Note: the PDK is modified. The flow below ran on IHP SG13G2 with a modified .lib file, in which the cells' delays, pin capacitances and power were randomly rescaled. The results are therefore not those of the original IHP SG13G2. The other PDK files (.lef, .gds, wire RC) are unchanged.

--- config.mk ---
export PLATFORM = ihp-sg13g2
export DESIGN_NAME = wt_dot_accum
export DESIGN_NICKNAME = d
export VERILOG_FILES = /design/src/rtl/wt_pkg.sv /design/src/rtl/wt_dot_accum_sat_add.sv /design/src/rtl/wt_dot_accum.sv
export SDC_FILE = /design/constraint.sdc
export NUM_CORES = 1
export LEC_CHECK = 0
export ABC_AREA = 1
export ABC_CLOCK_PERIOD_IN_PS = 1150
export BUFFER_PORTS_ARGS = -buffer_cell sg13g2_buf_2
export CORE_UTILIZATION = 59
export CTS_CLUSTER_DIAMETER = 60
export CTS_CLUSTER_SIZE = 7
export DETAILED_ROUTE_END_ITERATION = 10
export LIB_FILES = /design/modified/sg13g2_stdcell_typ_1p20V_25C.lib
export PLACE_DENSITY = 0.81
export SYNTH_ARGS = -nofsm -noshare
export SYNTH_HDL_FRONTEND = slang
export SYNTH_SLANG_ARGS = --single-unit
--- constraint.sdc ---
create_clock -name clk -period 1.15 [get_ports clk]
set_input_delay 0.115 -clock clk [delete_from_list [all_inputs] [get_ports clk]]
set_output_delay 0.115 -clock clk [all_outputs]
set_load 0.02 [all_outputs]
--- src/rtl/wt_pkg.sv ---
// Shared types and helpers for the dot-product accumulator slice.
package wt_pkg;

  localparam int PROD_W = 8;

  typedef enum logic [1:0] {
    IDLE  = 2'd0,
    ACCUM = 2'd1,
    DONE  = 2'd2
  } state_t;

  // Width of a counter that must hold 0..n-1; never narrower than one bit.
  function automatic int clog2(input int n);
    int r;
    r = 0;
    for (int i = 0; i < 32; i++) begin
      if ((1 << i) < n) r = i + 1;
    end
    return (r < 1) ? 1 : r;
  endfunction

endpackage

--- src/rtl/wt_dot_accum_sat_add.sv ---
// Unsigned saturating adder: ACC_W-bit accumulator plus one 8-bit product.
module sat_add
  import wt_pkg::*;
#(
  parameter int ACC_W = 10
) (
  input  logic [ACC_W-1:0]  acc,
  input  logic [PROD_W-1:0] product,
  output logic [ACC_W-1:0]  sum,
  output logic              sat
);

  logic [ACC_W:0] wide;

  always_comb begin
    wide = {1'b0, acc} + {{(ACC_W + 1 - PROD_W){1'b0}}, product};
    sat  = wide[ACC_W];
    sum  = sat ? {ACC_W{1'b1}} : wide[ACC_W-1:0];
  end

endmodule

--- src/rtl/wt_dot_accum.sv ---
// Accumulates LEN streamed products into one saturated dot-product sum and
// holds it on a valid/ready output until the sink takes it.
module wt_dot_accum
  import wt_pkg::*;
#(
  parameter int LEN   = 4,
  parameter int ACC_W = 10
) (
  input  logic              clk,
  input  logic              rst_n,
  input  logic              clear,
  input  logic              in_valid,
  output logic              in_ready,
  input  logic [PROD_W-1:0] product,
  output logic              out_valid,
  input  logic              out_ready,
  output logic [ACC_W-1:0]  acc_out,
  output logic              overflow,
  output logic              busy
);

  localparam int CNT_W = clog2(LEN);
  localparam logic [CNT_W-1:0] LAST = CNT_W'(LEN - 1);

  state_t           state_q, state_d;
  logic [ACC_W-1:0] acc_q, acc_d;
  logic [CNT_W-1:0] count_q, count_d;
  logic             ovf_q, ovf_d;
  logic             out_valid_q, out_valid_d;
  logic             rdy_en_q, rdy_en_d;

  logic [ACC_W-1:0] add_sum;
  logic             add_sat;
  logic             accept;

  sat_add #(.ACC_W(ACC_W)) u_sat_add (
    .acc     (acc_q),
    .product (product),
    .sum     (add_sum),
    .sat     (add_sat)
  );

  // Input side stays closed until the first edge after reset release.
  assign in_ready  = rdy_en_q && ((state_q == IDLE) || (state_q == ACCUM));
  assign accept    = in_valid && in_ready;
  assign out_valid = out_valid_q;
  assign acc_out   = acc_q;
  assign overflow  = ovf_q;
  assign busy      = (state_q != IDLE);

  always_comb begin
    state_d     = state_q;
    acc_d       = acc_q;
    count_d     = count_q;
    ovf_d       = ovf_q;
    out_valid_d = out_valid_q;
    rdy_en_d    = 1'b1;

    if (clear) begin
      state_d     = IDLE;
      acc_d       = '0;
      count_d     = '0;
      ovf_d       = 1'b0;
      out_valid_d = 1'b0;
    end else begin
      case (state_q)
        IDLE: begin
          if (accept) begin
            acc_d = add_sum;
            ovf_d = add_sat;
            if (LEN == 1) begin
              state_d     = DONE;
              out_valid_d = 1'b1;
              count_d     = '0;
            end else begin
              state_d = ACCUM;
              count_d = CNT_W'(1);
            end
          end
        end
        ACCUM: begin
          if (accept) begin
            acc_d = add_sum;
            ovf_d = ovf_q | add_sat;
            if (count_q == LAST) begin
              state_d     = DONE;
              out_valid_d = 1'b1;
              count_d     = '0;
            end else begin
              count_d = count_q + CNT_W'(1);
            end
          end
        end
        DONE: begin
          if (out_ready) begin
            state_d     = IDLE;
            acc_d       = '0;
            count_d     = '0;
            ovf_d       = 1'b0;
            out_valid_d = 1'b0;
          end
        end
        default: begin
          state_d     = IDLE;
          acc_d       = '0;
          count_d     = '0;
          ovf_d       = 1'b0;
          out_valid_d = 1'b0;
        end
      endcase
    end
  end

  always_ff @(posedge clk or negedge rst_n) begin
    if (!rst_n) begin
      state_q     <= IDLE;
      acc_q       <= '0;
      count_q     <= '0;
      ovf_q       <= 1'b0;
      out_valid_q <= 1'b0;
      rdy_en_q    <= 1'b0;
    end else begin
      state_q     <= state_d;
      acc_q       <= acc_d;
      count_q     <= count_d;
      ovf_q       <= ovf_d;
      out_valid_q <= out_valid_d;
      rdy_en_q    <= rdy_en_d;
    end
  end

endmodule

--- ihp-sg13g2_excerpts/config.mk ---
# Excerpt of ihp-sg13g2/config.mk
# A value set with ?= is a default, which the design's own settings replace.
export DONT_USE_CELLS += \
sg13g2_lgcp_1 \
sg13g2_sighold \
sg13g2_slgcp_1 \
sg13g2_dfrbp_2
export MIN_ROUTING_LAYER    ?= Metal2
export MAX_ROUTING_LAYER    ?= Metal5
--- ihp-sg13g2_excerpts/tech.lef ---
# Excerpt of ihp-sg13g2/lef/sg13g2_tech.lef
LAYER Metal2
  TYPE ROUTING ;
  DIRECTION VERTICAL ;
  PITCH 0.48 ;
  WIDTH 0.20 ;
END Metal2
LAYER Metal3
  TYPE ROUTING ;
  DIRECTION HORIZONTAL ;
  PITCH 0.42 ;
  WIDTH 0.20 ;
END Metal3
LAYER Metal4
  TYPE ROUTING ;
  DIRECTION VERTICAL ;
  PITCH 0.48 ;
  WIDTH 0.20 ;
END Metal4
LAYER Metal5
  TYPE ROUTING ;
  DIRECTION HORIZONTAL ;
  PITCH 0.42 ;
  WIDTH 0.20 ;
END Metal5
# Excerpt of ihp-sg13g2/lef/sg13g2_stdcell.lef
SITE CoreSite
  CLASS CORE ;
  SIZE 0.48 BY 3.78 ;
END CoreSite
--- ihp-sg13g2_excerpts/setRC.tcl ---
# Excerpt of ihp-sg13g2/setRC.tcl
# Resistance in kohm and capacitance in pF, per um of wire. Final timing uses extracted values instead.
set_layer_rc -layer Metal2 -resistance 2.53519E-03 -capacitance 1.69121E-04
set_layer_rc -layer Metal3 -resistance 1.54329E-03 -capacitance 1.82832E-04
set_layer_rc -layer Metal4 -resistance 6.31424E-04 -capacitance 1.66454E-04
set_layer_rc -layer Metal5 -resistance 6.84051E-04 -capacitance 8.57431E-05
set_wire_rc -signal -resistance 2.07259E-03 -capacitance 1.73072E-04
set_wire_rc -clock -resistance 2.48603E-03 -capacitance 1.44812E-04
--- ihp-sg13g2_excerpts/modified/cells.lib ---
/* modified .lib (not the original values) */
/* Excerpt of the modified library that the flow read. Cells: for some kinds of gate, the type with
   the most instances after synthesis of run 1. It also covers part of the worst setup path after
   synthesis of run 1. Some of that path's arcs have their delay table, with only the index points
   near the path's slews and loads. The other tables are samples, cut to their first index points.
   Everything else is left out. */
/* /design/modified/sg13g2_stdcell_typ_1p20V_25C.lib (modified) */
library (sg13g2_stdcell_typ_1p20V_25C) {
  delay_model : table_lookup;
  capacitive_load_unit (1,pf);
  leakage_power_unit : "1pW";
  time_unit : "1ns";
  voltage_unit : "1V";
  nom_voltage : 1.2;
  power_lut_template (POWER_7x7ds1) {
    variable_1 : input_transition_time;
    variable_2 : total_output_net_capacitance;
  }
  lu_table_template (TIMING_DELAY_7x7ds1) {
    variable_1 : input_net_transition;
    variable_2 : total_output_net_capacitance;
  }
  power_lut_template (passive_POWER_7x1ds1) {
    variable_1 : input_transition_time;
  }
  cell (sg13g2_a21oi_1) {
    area : 9.072;
    cell_leakage_power : 199.19;
    pin (Y) {
      direction : "output";
      function : "!((A1*A2)+B1)";
      timing () {
        related_pin : "A1";
        timing_sense : negative_unate;
        timing_type : combinational;
        cell_rise (TIMING_DELAY_7x7ds1) {
          index_1 ("0.0186, 0.0966");
          index_2 ("0.001, 0.0234");
          values ( \
            "0.0473793, 0.18049", \
            "0.0733743, 0.213274" \
          );
        }
      }
    }
    pin (A1) {
      direction : "input";
      capacitance : 0.00310434;
    }
    pin (A2) {
      direction : "input";
      capacitance : 0.00314097;
    }
    pin (B1) {
      direction : "input";
      capacitance : 0.00296464;
    }
  }
  cell (sg13g2_and3_1) {
    area : 12.7008;
    cell_leakage_power : 261.058;
    pin (X) {
      direction : "output";
      function : "(A*B*C)";
      timing () {
        related_pin : "A";
        timing_sense : positive_unate;
        timing_type : combinational;
        cell_rise (TIMING_DELAY_7x7ds1) {
          index_1 ("0.0186, 0.0966");
          index_2 ("0.001, 0.0234");
          values ( \
            "0.0620313, 0.114201", \
            "0.083973, 0.136494" \
          );
        }
      }
    }
    pin (A) {
      direction : "input";
      capacitance : 0.00278929;
    }
    pin (B) {
      direction : "input";
      capacitance : 0.00276585;
    }
    pin (C) {
      direction : "input";
      capacitance : 0.00277473;
    }
  }
  cell (sg13g2_buf_1) {
    area : 7.2576;
    cell_leakage_power : 182.023;
    pin (X) {
      direction : "output";
      function : "A";
      timing () {
        related_pin : "A";
        timing_sense : positive_unate;
        timing_type : combinational;
        cell_rise (TIMING_DELAY_7x7ds1) {
          index_1 ("0.0186, 0.0966, 0.174");
          index_2 ("0.001, 0.0234, 0.039");
          values ( \
            "0.0462218, 0.107243, 0.147769", \
            "0.0771661, 0.138782, 0.179374", \
            "0.0965228, 0.158824, 0.199339" \
          );
        }
      }
    }
    pin (A) {
      direction : "input";
      capacitance : 0.00212759;
    }
  }
  cell (sg13g2_dfrbpq_1) {
    area : 48.9888;
    cell_leakage_power : 735.143;
    pin (Q) {
      direction : "output";
      function : "IQ";
      timing () {
        related_pin : "CLK";
        timing_sense : non_unate;
        timing_type : rising_edge;
        cell_rise (TIMING_DELAY_7x7ds1) {
          index_1 ("0.0186, 0.0966");
          index_2 ("0.001, 0.0234");
          values ( \
            "0.104729, 0.148443", \
            "0.129902, 0.174" \
          );
        }
      }
    }
    pin (CLK) {
      direction : "input";
      capacitance : 0.00221574;
      internal_power () {
        rise_power (passive_POWER_7x1ds1) {
          index_1 ("0.0186, 0.0966");
          values ( \
            "0.00938978, 0.00906142" \
          );
        }
      }
    }
    pin (D) {
      direction : "input";
      capacitance : 0.0011357;
    }
    pin (RESET_B) {
      direction : "input";
      capacitance : 0.00406933;
    }
    ff (IQ,IQN) {
      clear : "RESET_B'";
      clocked_on : "CLK";
      next_state : "D";
    }
  }
  cell (sg13g2_inv_1) {
    area : 5.4432;
    cell_leakage_power : 137.977;
    pin (Y) {
      direction : "output";
      function : "!(A)";
      timing () {
        related_pin : "A";
        timing_sense : negative_unate;
        timing_type : combinational;
        cell_rise (TIMING_DELAY_7x7ds1) {
          index_1 ("0.0186, 0.0966, 0.174");
          index_2 ("0.001, 0.0234, 0.039");
          values ( \
            "0.0146009, 0.0602768, 0.0909773", \
            "0.0282817, 0.0904391, 0.122363", \
            "0.0351161, 0.114331, 0.149978" \
          );
        }
      }
    }
    pin (A) {
      direction : "input";
      capacitance : 0.00243733;
    }
  }
  cell (sg13g2_nand2_1) {
    area : 7.2576;
    cell_leakage_power : 111.306;
    pin (Y) {
      direction : "output";
      function : "!(A*B)";
      internal_power () {
        related_pin : "B";
        rise_power (POWER_7x7ds1) {
          index_1 ("0.0186, 0.0966, 0.174");
          index_2 ("0.001, 0.0234");
          values ( \
            "0.00276214, 0.00297105", \
            "0.00254612, 0.00277829", \
            "0.00271086, 0.00269097" \
          );
        }
      }
    }
    pin (A) {
      direction : "input";
      capacitance : 0.00282821;
    }
    pin (B) {
      direction : "input";
      capacitance : 0.00291856;
    }
  }
  cell (sg13g2_nand2_2) {
    area : 10.8864;
    pin (Y) {
      direction : "output";
      function : "!(A*B)";
      timing () {
        related_pin : "B";
        timing_sense : negative_unate;
        timing_type : combinational;
        cell_fall (TIMING_DELAY_7x7ds1) {
          index_1 ("0.0186, 0.0966");
          index_2 ("0.001, 0.0468, 0.078");
          values ( \
            "0.0238133, 0.0945613, 0.141771", \
            "0.0407224, 0.120809, 0.168526" \
          );
        }
      }
    }
    pin (A) {
      direction : "input";
      capacitance : 0.00547979;
    }
    pin (B) {
      direction : "input";
      capacitance : 0.00559887;
    }
  }
  cell (sg13g2_nand4_1) {
    area : 10.8864;
    pin (Y) {
      direction : "output";
      function : "!(A*B*C*D)";
      timing () {
        related_pin : "A";
        timing_sense : negative_unate;
        timing_type : combinational;
        cell_fall (TIMING_DELAY_7x7ds1) {
          index_1 ("0.0186, 0.0966");
          index_2 ("0.001, 0.0234");
          values ( \
            "0.040571, 0.167709", \
            "0.0591315, 0.191346" \
          );
        }
      }
    }
    pin (A) {
      direction : "input";
      capacitance : 0.00281361;
    }
    pin (B) {
      direction : "input";
      capacitance : 0.00295013;
    }
    pin (C) {
      direction : "input";
      capacitance : 0.00296849;
    }
    pin (D) {
      direction : "input";
      capacitance : 0.00293935;
    }
  }
  cell (sg13g2_nor2_1) {
    area : 7.2576;
    cell_leakage_power : 208.138;
    pin (Y) {
      direction : "output";
      function : "!(A+B)";
    }
    pin (A) {
      direction : "input";
      capacitance : 0.00279743;
    }
    pin (B) {
      direction : "input";
      capacitance : 0.00268554;
    }
  }
  cell (sg13g2_nor2_2) {
    area : 10.8864;
    pin (Y) {
      direction : "output";
      function : "!(A+B)";
      timing () {
        related_pin : "B";
        timing_sense : negative_unate;
        timing_type : combinational;
        cell_rise (TIMING_DELAY_7x7ds1) {
          index_1 ("0.0186, 0.0966, 0.174");
          index_2 ("0.001, 0.0234");
          values ( \
            "0.027023, 0.086406", \
            "0.0448789, 0.115921", \
            "0.054067, 0.140603" \
          );
        }
      }
    }
    pin (A) {
      direction : "input";
      capacitance : 0.00533905;
    }
    pin (B) {
      direction : "input";
      capacitance : 0.00515597;
    }
  }
  cell (sg13g2_nor2b_1) {
    area : 9.072;
    pin (Y) {
      direction : "output";
      function : "!(A+!B_N)";
      timing () {
        related_pin : "B_N";
        timing_sense : positive_unate;
        timing_type : combinational;
        cell_rise (TIMING_DELAY_7x7ds1) {
          index_1 ("0.0186, 0.0966");
          index_2 ("0.001, 0.0234, 0.039");
          values ( \
            "0.0625448, 0.176783, 0.254905", \
            "0.0917232, 0.206177, 0.284539" \
          );
        }
      }
    }
    pin (A) {
      direction : "input";
      capacitance : 0.0026896;
    }
    pin (B_N) {
      direction : "input";
      capacitance : 0.00208466;
    }
  }
  cell (sg13g2_nor2b_2) {
    area : 12.7008;
    pin (Y) {
      direction : "output";
      function : "!(A+!B_N)";
      timing () {
        related_pin : "A";
        timing_sense : negative_unate;
        timing_type : combinational;
        cell_rise (TIMING_DELAY_7x7ds1) {
          index_1 ("0.0186, 0.0966, 0.174");
          index_2 ("0.001, 0.0468");
          values ( \
            "0.0267281, 0.145219", \
            "0.0446356, 0.175951", \
            "0.0536818, 0.205165" \
          );
        }
      }
      timing () {
        related_pin : "B_N";
        timing_sense : positive_unate;
        timing_type : combinational;
        cell_rise (TIMING_DELAY_7x7ds1) {
          index_1 ("0.0186, 0.0966");
          index_2 ("0.001, 0.0468");
          values ( \
            "0.0683449, 0.186164", \
            "0.101428, 0.21935" \
          );
        }
      }
    }
    pin (A) {
      direction : "input";
      capacitance : 0.00521792;
    }
    pin (B_N) {
      direction : "input";
      capacitance : 0.00246603;
    }
  }
  cell (sg13g2_o21ai_1) {
    area : 9.072;
    cell_leakage_power : 245.682;
    pin (Y) {
      direction : "output";
      function : "!((A1+A2)*B1)";
      timing () {
        related_pin : "A1";
        timing_sense : negative_unate;
        timing_type : combinational;
        cell_rise (TIMING_DELAY_7x7ds1) {
          index_1 ("0.0186, 0.0966");
          index_2 ("0.001, 0.0234");
          values ( \
            "0.0474575, 0.158775", \
            "0.0676973, 0.181783" \
          );
        }
      }
      internal_power () {
        related_pin : "B1";
        rise_power (POWER_7x7ds1) {
          index_1 ("0.0186, 0.0966");
          index_2 ("0.001, 0.0234");
          values ( \
            "0.00226124, 0.00294696", \
            "0.00205646, 0.00263182" \
          );
        }
      }
    }
    pin (A1) {
      direction : "input";
      capacitance : 0.00354013;
    }
    pin (A2) {
      direction : "input";
      capacitance : 0.00350763;
    }
    pin (B1) {
      direction : "input";
      capacitance : 0.00337011;
    }
  }
  cell (sg13g2_or2_1) {
    area : 9.072;
    cell_leakage_power : 226.343;
    pin (X) {
      direction : "output";
      function : "(A+B)";
      timing () {
        related_pin : "A";
        timing_sense : positive_unate;
        timing_type : combinational;
        cell_rise (TIMING_DELAY_7x7ds1) {
          index_1 ("0.0186, 0.0966");
          index_2 ("0.001, 0.0234, 0.039");
          values ( \
            "0.043966, 0.095426, 0.129304", \
            "0.0729537, 0.124822, 0.158741" \
          );
        }
      }
    }
    pin (A) {
      direction : "input";
      capacitance : 0.00264156;
    }
    pin (B) {
      direction : "input";
      capacitance : 0.00245792;
    }
  }
  cell (sg13g2_tiehi) {
    area : 7.2576;
    cell_leakage_power : 166.65;
    pin (L_HI) {
      direction : "output";
      function : "1";
    }
  }
  cell (sg13g2_xor2_1) {
    area : 14.5152;
    cell_leakage_power : 469.435;
    pin (X) {
      direction : "output";
      function : "(A^B)";
      timing () {
        related_pin : "A";
        timing_sense : non_unate;
        timing_type : combinational;
        cell_rise (TIMING_DELAY_7x7ds1) {
          index_1 ("0.0186, 0.0966");
          index_2 ("0.001, 0.0234, 0.039");
          values ( \
            "0.0675351, 0.219267, 0.323188", \
            "0.100441, 0.257332, 0.361591" \
          );
        }
      }
    }
    pin (A) {
      direction : "input";
      capacitance : 0.00517074;
    }
    pin (B) {
      direction : "input";
      capacitance : 0.00462205;
    }
  }
}
Results with the modified .lib:
Cells and area after synthesis of run 1, for the excerpt's cell types
{"cell_type": "nand2_1", "count": 87, "total_area_um2": 631.4}
{"cell_type": "inv_1", "count": 66, "total_area_um2": 359.3}
{"cell_type": "dfrbpq_1", "count": 47, "total_area_um2": 2302.5}
{"cell_type": "o21ai_1", "count": 40, "total_area_um2": 362.9}
{"cell_type": "nand4_1", "count": 18, "total_area_um2": 196.0}
{"cell_type": "nor2_1", "count": 15, "total_area_um2": 108.9}
{"cell_type": "a21oi_1", "count": 13, "total_area_um2": 117.9}
{"cell_type": "xor2_1", "count": 6, "total_area_um2": 87.1}
{"cell_type": "buf_1", "count": 5, "total_area_um2": 36.3}
{"cell_type": "nor2b_2", "count": 4, "total_area_um2": 50.8}
{"cell_type": "nand2_2", "count": 4, "total_area_um2": 43.5}
{"cell_type": "nor2b_1", "count": 3, "total_area_um2": 27.2}
{"cell_type": "and3_1", "count": 2, "total_area_um2": 25.4}
{"cell_type": "nor2_2", "count": 2, "total_area_um2": 21.8}
{"cell_type": "or2_1", "count": 2, "total_area_um2": 18.1}
{"cell_type": "tiehi", "count": 1, "total_area_um2": 7.3}
{"cell_type": "types not in the excerpt (12)", "count": 53, "total_area_um2": 531.6}
{"cell_type": "total", "count": 368, "total_area_um2": 4927.9}

Worst setup path after synthesis of run 1, arc by arc
Ideal clock, no wire load.
{"block": "synth_path_start", "path_kind": "register to register", "launch_clk_at_ns": 0.0000}
{"cell_type": "dfrbpq_1", "pins": "CLK to Q", "edges": "rise to rise", "input_transition_ns": 0.0000, "fanout": 4, "load_cap_pF": 0.0144, "cell_delay_ns": 0.1248, "out_arrival_ns": 0.1248}
{"cell_type": "nand2_2", "pins": "B to Y", "edges": "rise to fall", "input_transition_ns": 0.0460, "fanout": 1, "load_cap_pF": 0.0050, "cell_delay_ns": 0.0362, "out_arrival_ns": 0.1611}
{"cell_type": "nor2_2", "pins": "B to Y", "edges": "fall to rise", "input_transition_ns": 0.0222, "fanout": 4, "load_cap_pF": 0.0115, "cell_delay_ns": 0.0558, "out_arrival_ns": 0.2169}
{"cell_type": "nor2b_2", "pins": "B_N to Y", "edges": "rise to rise", "input_transition_ns": 0.0567, "fanout": 2, "load_cap_pF": 0.0066, "cell_delay_ns": 0.0988, "out_arrival_ns": 0.3157}
{"cell_type": "nand4_1", "pins": "A to Y", "edges": "rise to fall", "input_transition_ns": 0.0404, "fanout": 3, "load_cap_pF": 0.0107, "cell_delay_ns": 0.1015, "out_arrival_ns": 0.4172}
{"cell_type": "nor2b_2", "pins": "A to Y", "edges": "fall to rise", "input_transition_ns": 0.1092, "fanout": 3, "load_cap_pF": 0.0086, "cell_delay_ns": 0.0683, "out_arrival_ns": 0.4855}
{"cell_type": "nand4_1", "pins": "A to Y", "edges": "rise to fall", "input_transition_ns": 0.0595, "fanout": 2, "load_cap_pF": 0.0082, "cell_delay_ns": 0.0918, "out_arrival_ns": 0.5773}
{"cell_type": "nor2b_2", "pins": "A to Y", "edges": "fall to rise", "input_transition_ns": 0.0921, "fanout": 3, "load_cap_pF": 0.0082, "cell_delay_ns": 0.0641, "out_arrival_ns": 0.6414}
{"cell_type": "nand4_1", "pins": "A to Y", "edges": "rise to fall", "input_transition_ns": 0.0561, "fanout": 3, "load_cap_pF": 0.0110, "cell_delay_ns": 0.1071, "out_arrival_ns": 0.7485}
{"cell_type": "nor2b_2", "pins": "A to Y", "edges": "fall to rise", "input_transition_ns": 0.1157, "fanout": 3, "load_cap_pF": 0.0109, "cell_delay_ns": 0.0763, "out_arrival_ns": 0.8248}
{"cell_type": "nand2_2", "pins": "A to Y", "edges": "rise to fall", "input_transition_ns": 0.0679, "fanout": 3, "load_cap_pF": 0.0089, "cell_delay_ns": 0.0430, "out_arrival_ns": 0.8678}
{"cell_type": "nand2_1", "pins": "A to Y", "edges": "fall to rise", "input_transition_ns": 0.0335, "fanout": 1, "load_cap_pF": 0.0021, "cell_delay_ns": 0.0214, "out_arrival_ns": 0.8892}
{"cell_type": "nor2b_1", "pins": "B_N to Y", "edges": "rise to rise", "input_transition_ns": 0.0173, "fanout": 1, "load_cap_pF": 0.0011, "cell_delay_ns": 0.0627, "out_arrival_ns": 0.9519}
{"block": "synth_path_end", "arrival_ns": 0.9519, "required_ns": 1.0711, "path_slack_ns": 0.1192}

Results with the modified .lib:
==> results of run 1 <==
## flip-flops by register name, indices dropped and copies added (netlist names)
signal / cells
acc_out: 10
count_q: 32
out_valid: 1
overflow: 1
rdy_en_q: 1
state_q: 2
## kinds of logic after synthesis
logic type | synth area share
AOI/OAI and AO/OA | 0.100
xor gates and xnor gates | 0.0265
buffers and inverters | 0.0887
DFF | 0.467
other | 0.00147
and+or+nand+nor | 0.316
## synthesized netlist by cell type (2+ instances only)
cell type	instances	area, µm²
nor3_1	6	54.4
inv_1	66	359
nand3b_1	3	38.1
nand3_1	24	218
nor2_1	15	109
nand2_1	87	631
a21oi_1	13	118
nand2_2	4	43.5
dfrbpq_1	47	2300
o21ai_1	40	363
and3_1	2	25.4
buf_1	5	36.3
or2_1	2	18.1
nor2b_2	4	50.8
xor2_1	6	87.1
nor2b_1	3	27.2
nor2_2	2	21.8
nand4_1	18	196
xnor2_1	3	43.5
nand2b_1	7	63.5
nor4_1	4	43.5
## through the flow
stage / TNS, ps / setup slack [ps] / power, W / utilization / hold WS [ps]
2_1_floorplan: 0 / 119 / 0.00259 / - / 180
3_3_place_gp: -75.1 / -31.6 / 0.00280 / 0.675 / 183
4_1_cts: 0 / 0.564 / 0.00341 / 0.711 / 67.2
3_5_place_dp: -341 / -80.8 / 0.00282 / 0.675 / 184
6_report: -3.75 / -3.75 / 0.00347 / 0.741 / 78.6
5_1_grt: -981 / -99.1 / 0.00365 / 0.741 / 69.4
## power groups by stage
stage	clock [W]	sequential, W	combinational [W]
2_1_floorplan	0	0.00216	0.000421
3_3_place_gp	0	0.00212	0.000682
3_5_place_dp	0	0.00213	0.000698
4_1_cts	0.000606	0.00210	0.000702
5_1_grt	0.000674	0.00212	0.000855
6_report	0.000587	0.00211	0.000779
## path summary, 6_finish.rpt
path,to,slack (ps),cells after the start
max,count_q[31],-4,13
min,state_q[1],80,4
max reg2reg,count_q[31],-4,13
min reg2reg,out_valid,190,2
max in group asynchronous,count_q[12],670,3
min in group asynchronous,acc_out[0],90,1
## what timing repair did
item	4_1_cts	5_1_grt
hold buffers	0	0
gates resized for setup	2	33
endpoints found under the setup margin	11	29
setup buffers	20	20
pin swaps	2	9
## routing by layer
metal,GRT usage,wire length (µm),vias up
Metal1,-,-,1395
Metal2,0.228,5400,1203
Metal3,0.116,3600,87
Metal4,0,431,3
Metal5,0,27,-
## cell type report
class | count | area (µm²)
Inverter | 68 | 381
Clock inverter | 1 | 5.44
Sequential cell | 47 | 2310
Fill cell | 374 | 2040
Timing Repair Buffer | 87 | 737
Tie cell | 1 | 7.26
Multi-Input combinational cell | 245 | 2270
Clock buffer | 9 | 131
## worst register-to-register path, stage by stage, from the launching register on
cell and delay (ps):
dfrbpq_2 130, nand2_2 40, nor2_2 70, buf_1 80, buf_2 70, nand4_1 90
nor2_1 60, nand4_1 100, nor2_2 70, nand4_1 100, nor2_2 90, nand4_1 60
nand2_1 40, nor2b_2 80
==> results.json, run 1 <==
{
  "syn_inst": 368,
  "start_util": 0.625,
  "synth_fp_nets": 381,
  "rsz0062_at_grt": "true",
  "path_buf_inv": 2,
  "seq_power_share": 0.607,
  "relSlewSlack": 0.920,
  "netlist_area_um2": 4930,
  "drtAntennaViolNets": 0,
  "dp.cells": 412,
  "power_density_nw_per_um2": 594,
  "via_per_inst": 5.87,
  "grt_remaining_overflow": 0,
  "fin_skew_ps": 4.36,
  "grt_max_degree": 9,
  "hold_viol": 0,
  "synthFlopType": "dfrbpq_1",
  "root_buffer": "buf_4",
  "synth_warnings": 1,
  "clk_pin_slew_ps": 40,
  "drt_iter0_markers": 165,
  "antenna_found_initial": 0,
  "crit_family": "simple AND/OR/NAND/NOR gates",
  "wl_per_cell_um": 20.7,
  "fin_nets": 472,
  "crit_type": "reg2reg",
  "place_area_um2": 5320,
  "clock_sinks": 47,
  "crit_path_start": "count_q[0]",
  "final_cell_area_um2": 5840,
  "ys_seq_area_frac": 0.467,
  "tightest_slew_ps": 199,
  "setup_viol": 1,
  "core_um2": 7890,
  "ys_ff_latch": 47,
  "crit_arrival_ps": 1280,
  "power_frac_comb": 0.224,
  "vias": 2688,
  "grt_usage": 0.0825,
  "synth_area_per_cell_um2": 13.4,
  "r2r-start": "count_q[0]",
  "clk_latency_ps": 200,
  "die_w_um": 126,
  "violations": "negative setup slack",
  "cpMostUsedCell": "nand4_1",
  "hold_start": "out_ready",
  "slew_violations": 0,
  "grt_pass1_vias": 2567,
  "layout-drive-gt1-share": 0.186,
  "cp_max_fo": 3,
  "leakagePower_nw": 367,
  "vdd_drop_max_mv": 9.18,
  "min_path_type": "in2reg",
  "p_int_w": 0.00266,
  "cpPeakStageDelay_ps": 130,
  "insertedDiodeCount": 0,
  "crit_required_ps": 1270,
  "fin_crit_sh": 1.00,
  "status": "complete, but fails checks",
  "cts_tree": "built",
  "tap_cells": 0,
  "start_kind": "flop",
  "fmax_mhz": 867,
  "drv_cap": 0,
  "swShare": 0.233,
  "endpoint_kind": "flop",
  "drv_fanout": 0,
  "num_rows": 23,
  "fin_cells": 458,
  "grt_pass1_wl_um": 15100,
  "switchingPower_w": 0.000810,
  "period_needed_ps": 1150,
  "syn2layout_area_growth_pct": 18.6,
  "mostFrequentLayoutCells": "nand2_1, inv_1, buf_1",
  "io_pins": 27,
  "pwr-share-clk": 0.169,
  "yosysUniqueCellTypes": 28,
  "drt-pass1-iter-count": 4,
  "dieArea_um2": 16000,
  "port_buffers": 26,
  "routabilityCongestion": 0.472,
  "hpwlAfterDp_um": 6610,
  "htree_levels": 3,
  "setup_ws_ps": -3.75,
  "die_h_um": 126,
  "drc": 0,
  "clock_path_buffers": 2,
  "cts_made_buffers": 9,
  "routed_wl_um": 9470,
  "path_cells": "nand2_2 -> nor2_2 -> buf_1 -> buf_2 -> nand4_1 -> nor2_1 -> nand4_1 -> nor2_2 -> nand4_1 -> nor2_2 -> nand4_1 -> nand2_1 -> nor2b_2",
  "slowest_stage": "dfrbpq_2",
  "final_common_cell": "nand2_1"
}
Power figures use the tool's default switching activity.
==> run 2, diff against run 1 <==
--- a/config.mk
+++ b/config.mk
@@ -8,6 +8,8 @@
 export ABC_AREA = 1
 export ABC_CLOCK_PERIOD_IN_PS = 1150
 export BUFFER_PORTS_ARGS = -buffer_cell sg13g2_buf_2
+export CAP_MARGIN = 20
+export CORE_ASPECT_RATIO = 2
 export CORE_UTILIZATION = 59
 export CTS_CLUSTER_DIAMETER = 60
 export CTS_CLUSTER_SIZE = 7
Results with the modified .lib:
==> run 2 against run 1 <==
The run now ends clean. First-iteration DRC count grew 28%. Design area down 1.6%. Via count down 1.5%. Clock power barely moved. Clock skew rose by 1.1 ps. Die area rose by 2.4%. Combinational power hardly changed. Sequential share of layout area up 0.67 points. Fmax is 1.2% higher. Non-clock buffer count decreased by 9. Critical path depth fell by 1. Sequential power barely moved. Critical path type unchanged. Critical endpoint is now count_q[26]. Largest cell class unchanged. Highest routed layer is now Metal4.
==> results.json, run 2 (synthesized netlist as in run 1, its figures left out) <==
{
  "fin_nets": 463,
  "layout-drive-gt1-share": 0.189,
  "cts_made_buffers": 9,
  "dp.cells": 417,
  "start_util": 0.614,
  "port_buffers": 26,
  "power_density_nw_per_um2": 604,
  "setup_viol": 0,
  "fin_skew_ps": 5.44,
  "clk_latency_ps": 210,
  "path_cells": "nand2_2 -> nor2_2 -> nor2b_2 -> nand4_1 -> nor2b_2 -> nand4_1 -> nor2b_2 -> nand4_1 -> nor2b_2 -> buf_1 -> inv_1 -> a21oi_2",
  "grt_remaining_overflow": 0,
  "cts-hold-fix-buffers": 0,
  "final_cell_area_um2": 5750,
  "drc": 0,
  "relSlewSlack": 0.896,
  "slew_violations": 0,
  "grt_max_degree": 9,
  "antenna_found_initial": 0,
  "core_um2": 8020,
  "clock_sinks": 47,
  "io_pins": 27,
  "vias": 2649,
  "hold_viol": 0,
  "cp_max_fo": 4,
  "wl_metal2_um": 5390,
  "start_kind": "flop",
  "largest_register": "count_q",
  "tightest_slew_ps": 261,
  "die_w_um": 99.6,
  "largest_reg_flops": 32,
  "final_core_utilization": 0.717,
  "crit_required_ps": 1280,
  "leakagePower_nw": 408,
  "fin_cells": 449,
  "grt_pass1_wl_um": 14800,
  "htree_levels": 3,
  "dieArea_um2": 16400,
  "grt_pass1_vias": 2473,
  "drt-pass1-iter-count": 4,
  "min_path_type": "in2async",
  "fin_crit_sh": 0.991,
  "setup_tns_ps": 0,
  "status": "finished, final reports clean",
  "tap_cells": 0,
  "routed_wl_um": 9110,
  "die_h_um": 164,
  "crit_type": "reg2reg",
  "endpoint_kind": "flop",
  "via_per_inst": 5.90,
  "slowest_stage": "dfrbpq_2",
  "period_needed_ps": 1140,
  "drtAntennaViolNets": 0,
  "cpPeakStageDelay_ps": 130,
  "cts_tree": "built",
  "route.metal3.wl_um": 3310,
  "fmax_mhz": 877,
  "cpMostUsedCell": "nor2b_2",
  "hpwlAfterDp_um": 6800,
  "rsz0062_at_grt": "true",
  "drt_iter0_markers": 211,
  "drv_fanout": 0,
  "vdd_drop_max_mv": 8.43,
  "clock_path_buffers": 2,
  "clk_pin_slew_ps": 40,
  "syn2layout_area_growth_pct": 16.7,
  "root_buffer": "buf_4",
  "insertedDiodeCount": 0,
  "drv_cap": 0,
  "crit_arrival_ps": 1270,
  "grt_usage": 0.0815,
  "routabilityCongestion": 0.444,
  "wl_metal4_um": 404,
  "wl_per_cell_um": 20.3,
  "num_rows": 33,
  "fillCellCount": 384,
  "mostFrequentLayoutCells": "nand2_1, inv_1, buf_1",
  "place_area_um2": 5340,
  "final_common_cell": "nand2_1"
}
-- run 2: changes by cell type in the layout (fill, tap and decap cells not counted), moves of 2 or more --
cell and delta:
buf_1 -8, nor2_1 -2, a21oi_2 -3, buf_8 -2, a21oi_1 +3, nor2_2 +2
-- run 2: metal layers --
layer / global-route usage / part of all wire / up-vias
Metal1: - / - / 1381
Metal2: 0.244 / 0.59 / 1183
Metal3: 0.0976 / 0.36 / 85
Metal4: 0.000584 / 0.044 / 0
Metal5: 0 / 0 / -
-- run 2: stage by stage --
stage | setup slack [ps] | hold WS, ps | power [W]
6_report | 10.4 | 75.6 | 0.00347
5_1_grt | -68.3 | 60.7 | 0.00364
4_1_cts | 4.79 | 61.7 | 0.00343
3_5_place_dp | -48.7 | 187 | 0.00282
3_3_place_gp | -2.76 | 184 | 0.00280
2_1_floorplan | 119 | 180 | 0.00259
-- run 2: cell type report --
type / count / area (µm²) / share of cell area
clock buffers: 9 / 131 / 0.0227
clock inverters: 1 / 5.44 / 0.000947
inverters: 68 / 381 / 0.0663
multi-input cells: 245 / 2260 / 0.394
flip-flops and latches: 47 / 2320 / 0.403
tie cells: 1 / 7.26 / 0.00126
repair buffers: 78 / 646 / 0.112
-- run 2: final timing paths --
kind                            start           to  slack (ps)  cells after the start
max                        count_q[0]  count_q[26]          10                     12
min                             rst_n  count_q[31]          80                      1
max reg2reg                count_q[0]  count_q[26]          10                     12
min reg2reg                  overflow     overflow         190                      2
max in group asynchronous       rst_n   count_q[2]         720                      3
min in group clk            out_ready   state_q[1]          80                      4
-- run 2: where the power goes --
| group | internal (W) | switching [W] |
|---|---|---|
| logic | 0.000353 | 0.000427 |
| registers | 0.00203 | 0.0000769 |
| clock network | 0.000275 | 0.000312 |
| total | 0.00266 | 0.000816 |
-- run 2: timing repair --
action / 4_1_cts / 5_1_grt
pin swaps: 1 / 13
endpoints found under the setup margin: 7 / 25
setup buffers: 9 / 15
gates resized for setup: 1 / 32
-- run 2: worst max-delay path: cells and delay by family (launching register included) --
kind	cells	cell delay, ps
compound gates	1	50
flops	1	130
buf+inv	2	110
simple gates	9	780
==> run 3, diff against run 2 <==
--- a/config.mk
+++ b/config.mk
@@ -6,16 +6,16 @@
 export NUM_CORES = 1
 export LEC_CHECK = 0
 export ABC_AREA = 1
-export ABC_CLOCK_PERIOD_IN_PS = 1150
 export BUFFER_PORTS_ARGS = -buffer_cell sg13g2_buf_2
 export CAP_MARGIN = 20
 export CORE_ASPECT_RATIO = 2
-export CORE_UTILIZATION = 59
+export CORE_UTILIZATION = 62
 export CTS_CLUSTER_DIAMETER = 60
 export CTS_CLUSTER_SIZE = 7
 export DETAILED_ROUTE_END_ITERATION = 10
 export LIB_FILES = /design/modified/sg13g2_stdcell_typ_1p20V_25C.lib
-export PLACE_DENSITY = 0.81
+export PLACE_DENSITY = 0.85
 export SYNTH_ARGS = -nofsm -noshare
 export SYNTH_HDL_FRONTEND = slang
+export SYNTH_HIERARCHICAL = 1
 export SYNTH_SLANG_ARGS = --single-unit
==> constraint.sdc (replaced) <==
create_clock -name clk -period 1.4 [get_ports clk]
set_input_delay 0.14 -clock clk [delete_from_list [all_inputs] [get_ports clk]]
set_output_delay 0.14 -clock clk [all_outputs]
set_load 0.02 [all_outputs]
Results with the modified .lib:
==> run 3 against run 2 <==
Wire length down 3.5%. Total power down 4.5%. First-iteration DRC count down 34%. Clock skew down 1.5 ps. Highest routed layer unchanged. Utilization down 1.1 points. Critical endpoint is now count_q[31]. Cell count down 0.67%. Die area down 3.2%. Area after synthesis up 0.41%. Largest power group unchanged. Critical path type unchanged. Global-route usage about the same. Clock power down 21%. Worst hold slack better by 3.0 ps.
==> results.json, run 3 <==
{
  "tap_cells": 0,
  "vdd_drop_max_mv": 5.45,
  "fillCellCount": 411,
  "synth_area_per_cell_um2": 13.0,
  "grt_max_degree": 9,
  "whs_ps": 78.5,
  "wl_per_cell_um": 19.7,
  "cts_made_buffers": 9,
  "synth_fp_nets": 393,
  "ff_latch_area_um2": 2310,
  "start_kind": "flop",
  "leakagePower_nw": 391,
  "slew_violations": 0,
  "synth_largest_area_cell": "dfrbpq_1",
  "synth_area_leaders": "dfrbpq_1, nand2_1, inv_1",
  "port_buffers": 26,
  "start_util": 0.631,
  "dieArea_um2": 15800,
  "ys_seq_area_frac": 0.465,
  "synthFlopType": "dfrbpq_1",
  "multi_input_area_um2": 2130,
  "core_um2": 7840,
  "hold_viol": 0,
  "setup_ws_ps": 97.7,
  "synth_warnings": 4,
  "grt_pass1_vias": 2313,
  "rsz0062_at_grt": "true",
  "endpoint_kind": "flop",
  "vias": 2636,
  "fmax_mhz": 768,
  "fin_nets": 460,
  "grt_remaining_overflow": 0,
  "fin_skew_ps": 3.92,
  "clock_path_buffers": 2,
  "cpMostUsedCell": "nand4_1",
  "clock_sinks": 47,
  "fin_cells": 446,
  "clk_pin_slew_ps": 40,
  "largest_register": "count_q",
  "synth_common_cells": "nand2_1, inv_1, dfrbpq_1, o21ai_1, nand3_1",
  "crit_arrival_ps": 1430,
  "period_needed_ps": 1300,
  "drt_iter0_markers": 140,
  "cpPeakStageDelay_ps": 130,
  "drv_cap": 0,
  "die_h_um": 161,
  "io_pins": 27,
  "final_common_cell": "nand2_1",
  "slowest_stage": "dfrbpq_2",
  "drt-pass1-iter-count": 5,
  "pre_cts_ws_ps": 33.9,
  "dp.cells": 417,
  "clk_latency_ps": 200,
  "routabilityCongestion": 0.439,
  "grt_pass1_wl_um": 14100,
  "num_rows": 33,
  "hpwlAfterDp_um": 6770,
  "cp_max_fo": 4,
  "status": "finished, final reports clean",
  "tightest_slew_ps": 206,
  "min_path_type": "in2async",
  "syn2layout_area_growth_pct": 11.8,
  "path_cells": "nand2_2 -> inv_2 -> nor2b_2 -> nand4_1 -> nor2b_1 -> nand4_1 -> nor2b_1 -> nand4_1 -> nor2b_2 -> nand4_1 -> nor2b_2 -> nand3_1 -> nand2_1 -> nand2_1 -> nand2_1 -> inv_1",
  "syn_inst": 380,
  "crit_required_ps": 1530,
  "yosysUniqueCellTypes": 26,
  "insertedDiodeCount": 0,
  "synthDominantCellAreaShare": 0.465,
  "die_w_um": 98.2,
  "crit_type": "reg2reg",
  "antenna_found_initial": 0,
  "root_buffer": "buf_4",
  "setup_viol": 0,
  "fin_crit_sh": 0.930,
  "ys_ff_latch": 47,
  "netlist_area_um2": 4950,
  "grt_usage": 0.0813,
  "fin_total_pwr_w": 0.00332,
  "relSlewSlack": 0.918,
  "synth_most_common_cell": "nand2_1",
  "largest_reg_flops": 32,
  "htree_levels": 3,
  "cts_tree": "built",
  "power_density_nw_per_um2": 600,
  "mostFrequentLayoutCells": "nand2_1, inv_1, dfrbpq_1",
  "via_per_inst": 5.91,
  "cts-hold-fix-buffers": 0,
  "layout-drive-gt1-share": 0.117,
  "drc": 0,
  "drv_fanout": 0,
  "routed_wl_um": 8790,
  "drtAntennaViolNets": 0
}
[run 3: changes by cell type in the layout (fill, tap and decap cells not counted), sizes merged, moves of 4 or more]
cell   before  now
nand2      91   97
a21oi      13    5
xor2        6    2
buf        87   72
nand3      24   35
nand4      18   11
inv        69   81
[run 3: metrics by stage]
step / TNS (ps) / util / cell area (µm²)
finish: 0 / 0.705 / 5530
global route: -125 / 0.705 / 5530
CTS: 0 / 0.686 / 5380
detailed placement: 0 / 0.669 / 5240
global placement: 0 / 0.669 / 5240
floorplan: 0 / - / 4950
[run 3: layout make-up]
class / instances / share of cell area
Sequential cell: 47 / 0.418
Multi-Input combinational cell: 245 / 0.386
Timing Repair Buffer: 63 / 0.0918
Inverter: 80 / 0.0790
Clock buffer: 9 / 0.0236
Tie cell: 1 / 0.00131
Clock inverter: 1 / 0.000984
[run 3: layer usage]
metal   vias to the layer above  global-route usage  wire length [µm]  share of wire
Metal5                        -                   0                 0              0
Metal4                        0             0.00152               690          0.078
Metal3                       97              0.0911              2830           0.32
Metal2                     1173               0.251              5270           0.60
Metal1                     1366                   -                 -              -
[run 3: worst max-delay path: cells and delay by family, from the launching register on]
kind                   cells  cell delay, ps
buffers and inverters      2              50
flip-flops                 1             130
AND/OR/NAND/NOR           14            1050
[run 3: final timing paths]
kind	start	end	slack, ps	cells after the start
setup / recovery	count_q[1]	count_q[31]	100	16
hold / removal	rst_n	acc_out[8]	80	1
setup reg to reg	count_q[1]	count_q[31]	100	16
hold reg to reg	overflow	overflow	190	2
max in group asynchronous	rst_n	rdy_en_q	910	3
min in group clk	out_ready	state_q[1]	90	4
[run 3: where the power goes]
| group | switching, W | internal (W) |
|---|---|---|
| Clock | 0.000240 | 0.000226 |
| Sequential | 0.0000981 | 0.00175 |
| Combinational | 0.000562 | 0.000439 |
| Total | 0.000900 | 0.00242 |
[run 3: timing repair]
action                                  CTS  global route
endpoints found under the setup margin    0            10
gates resized for setup                   0             6
setup buffers                             0            19
[run 3: cells by family after synthesis]
group,after synthesis,synth area share
AOI/OAI and AO/OA,48,0.0895
xor gates and xnor gates,7,0.0205
and+or+nand+nor,190,0.320
other,1,0.00147
DFF,47,0.465
buffers and inverters,87,0.103
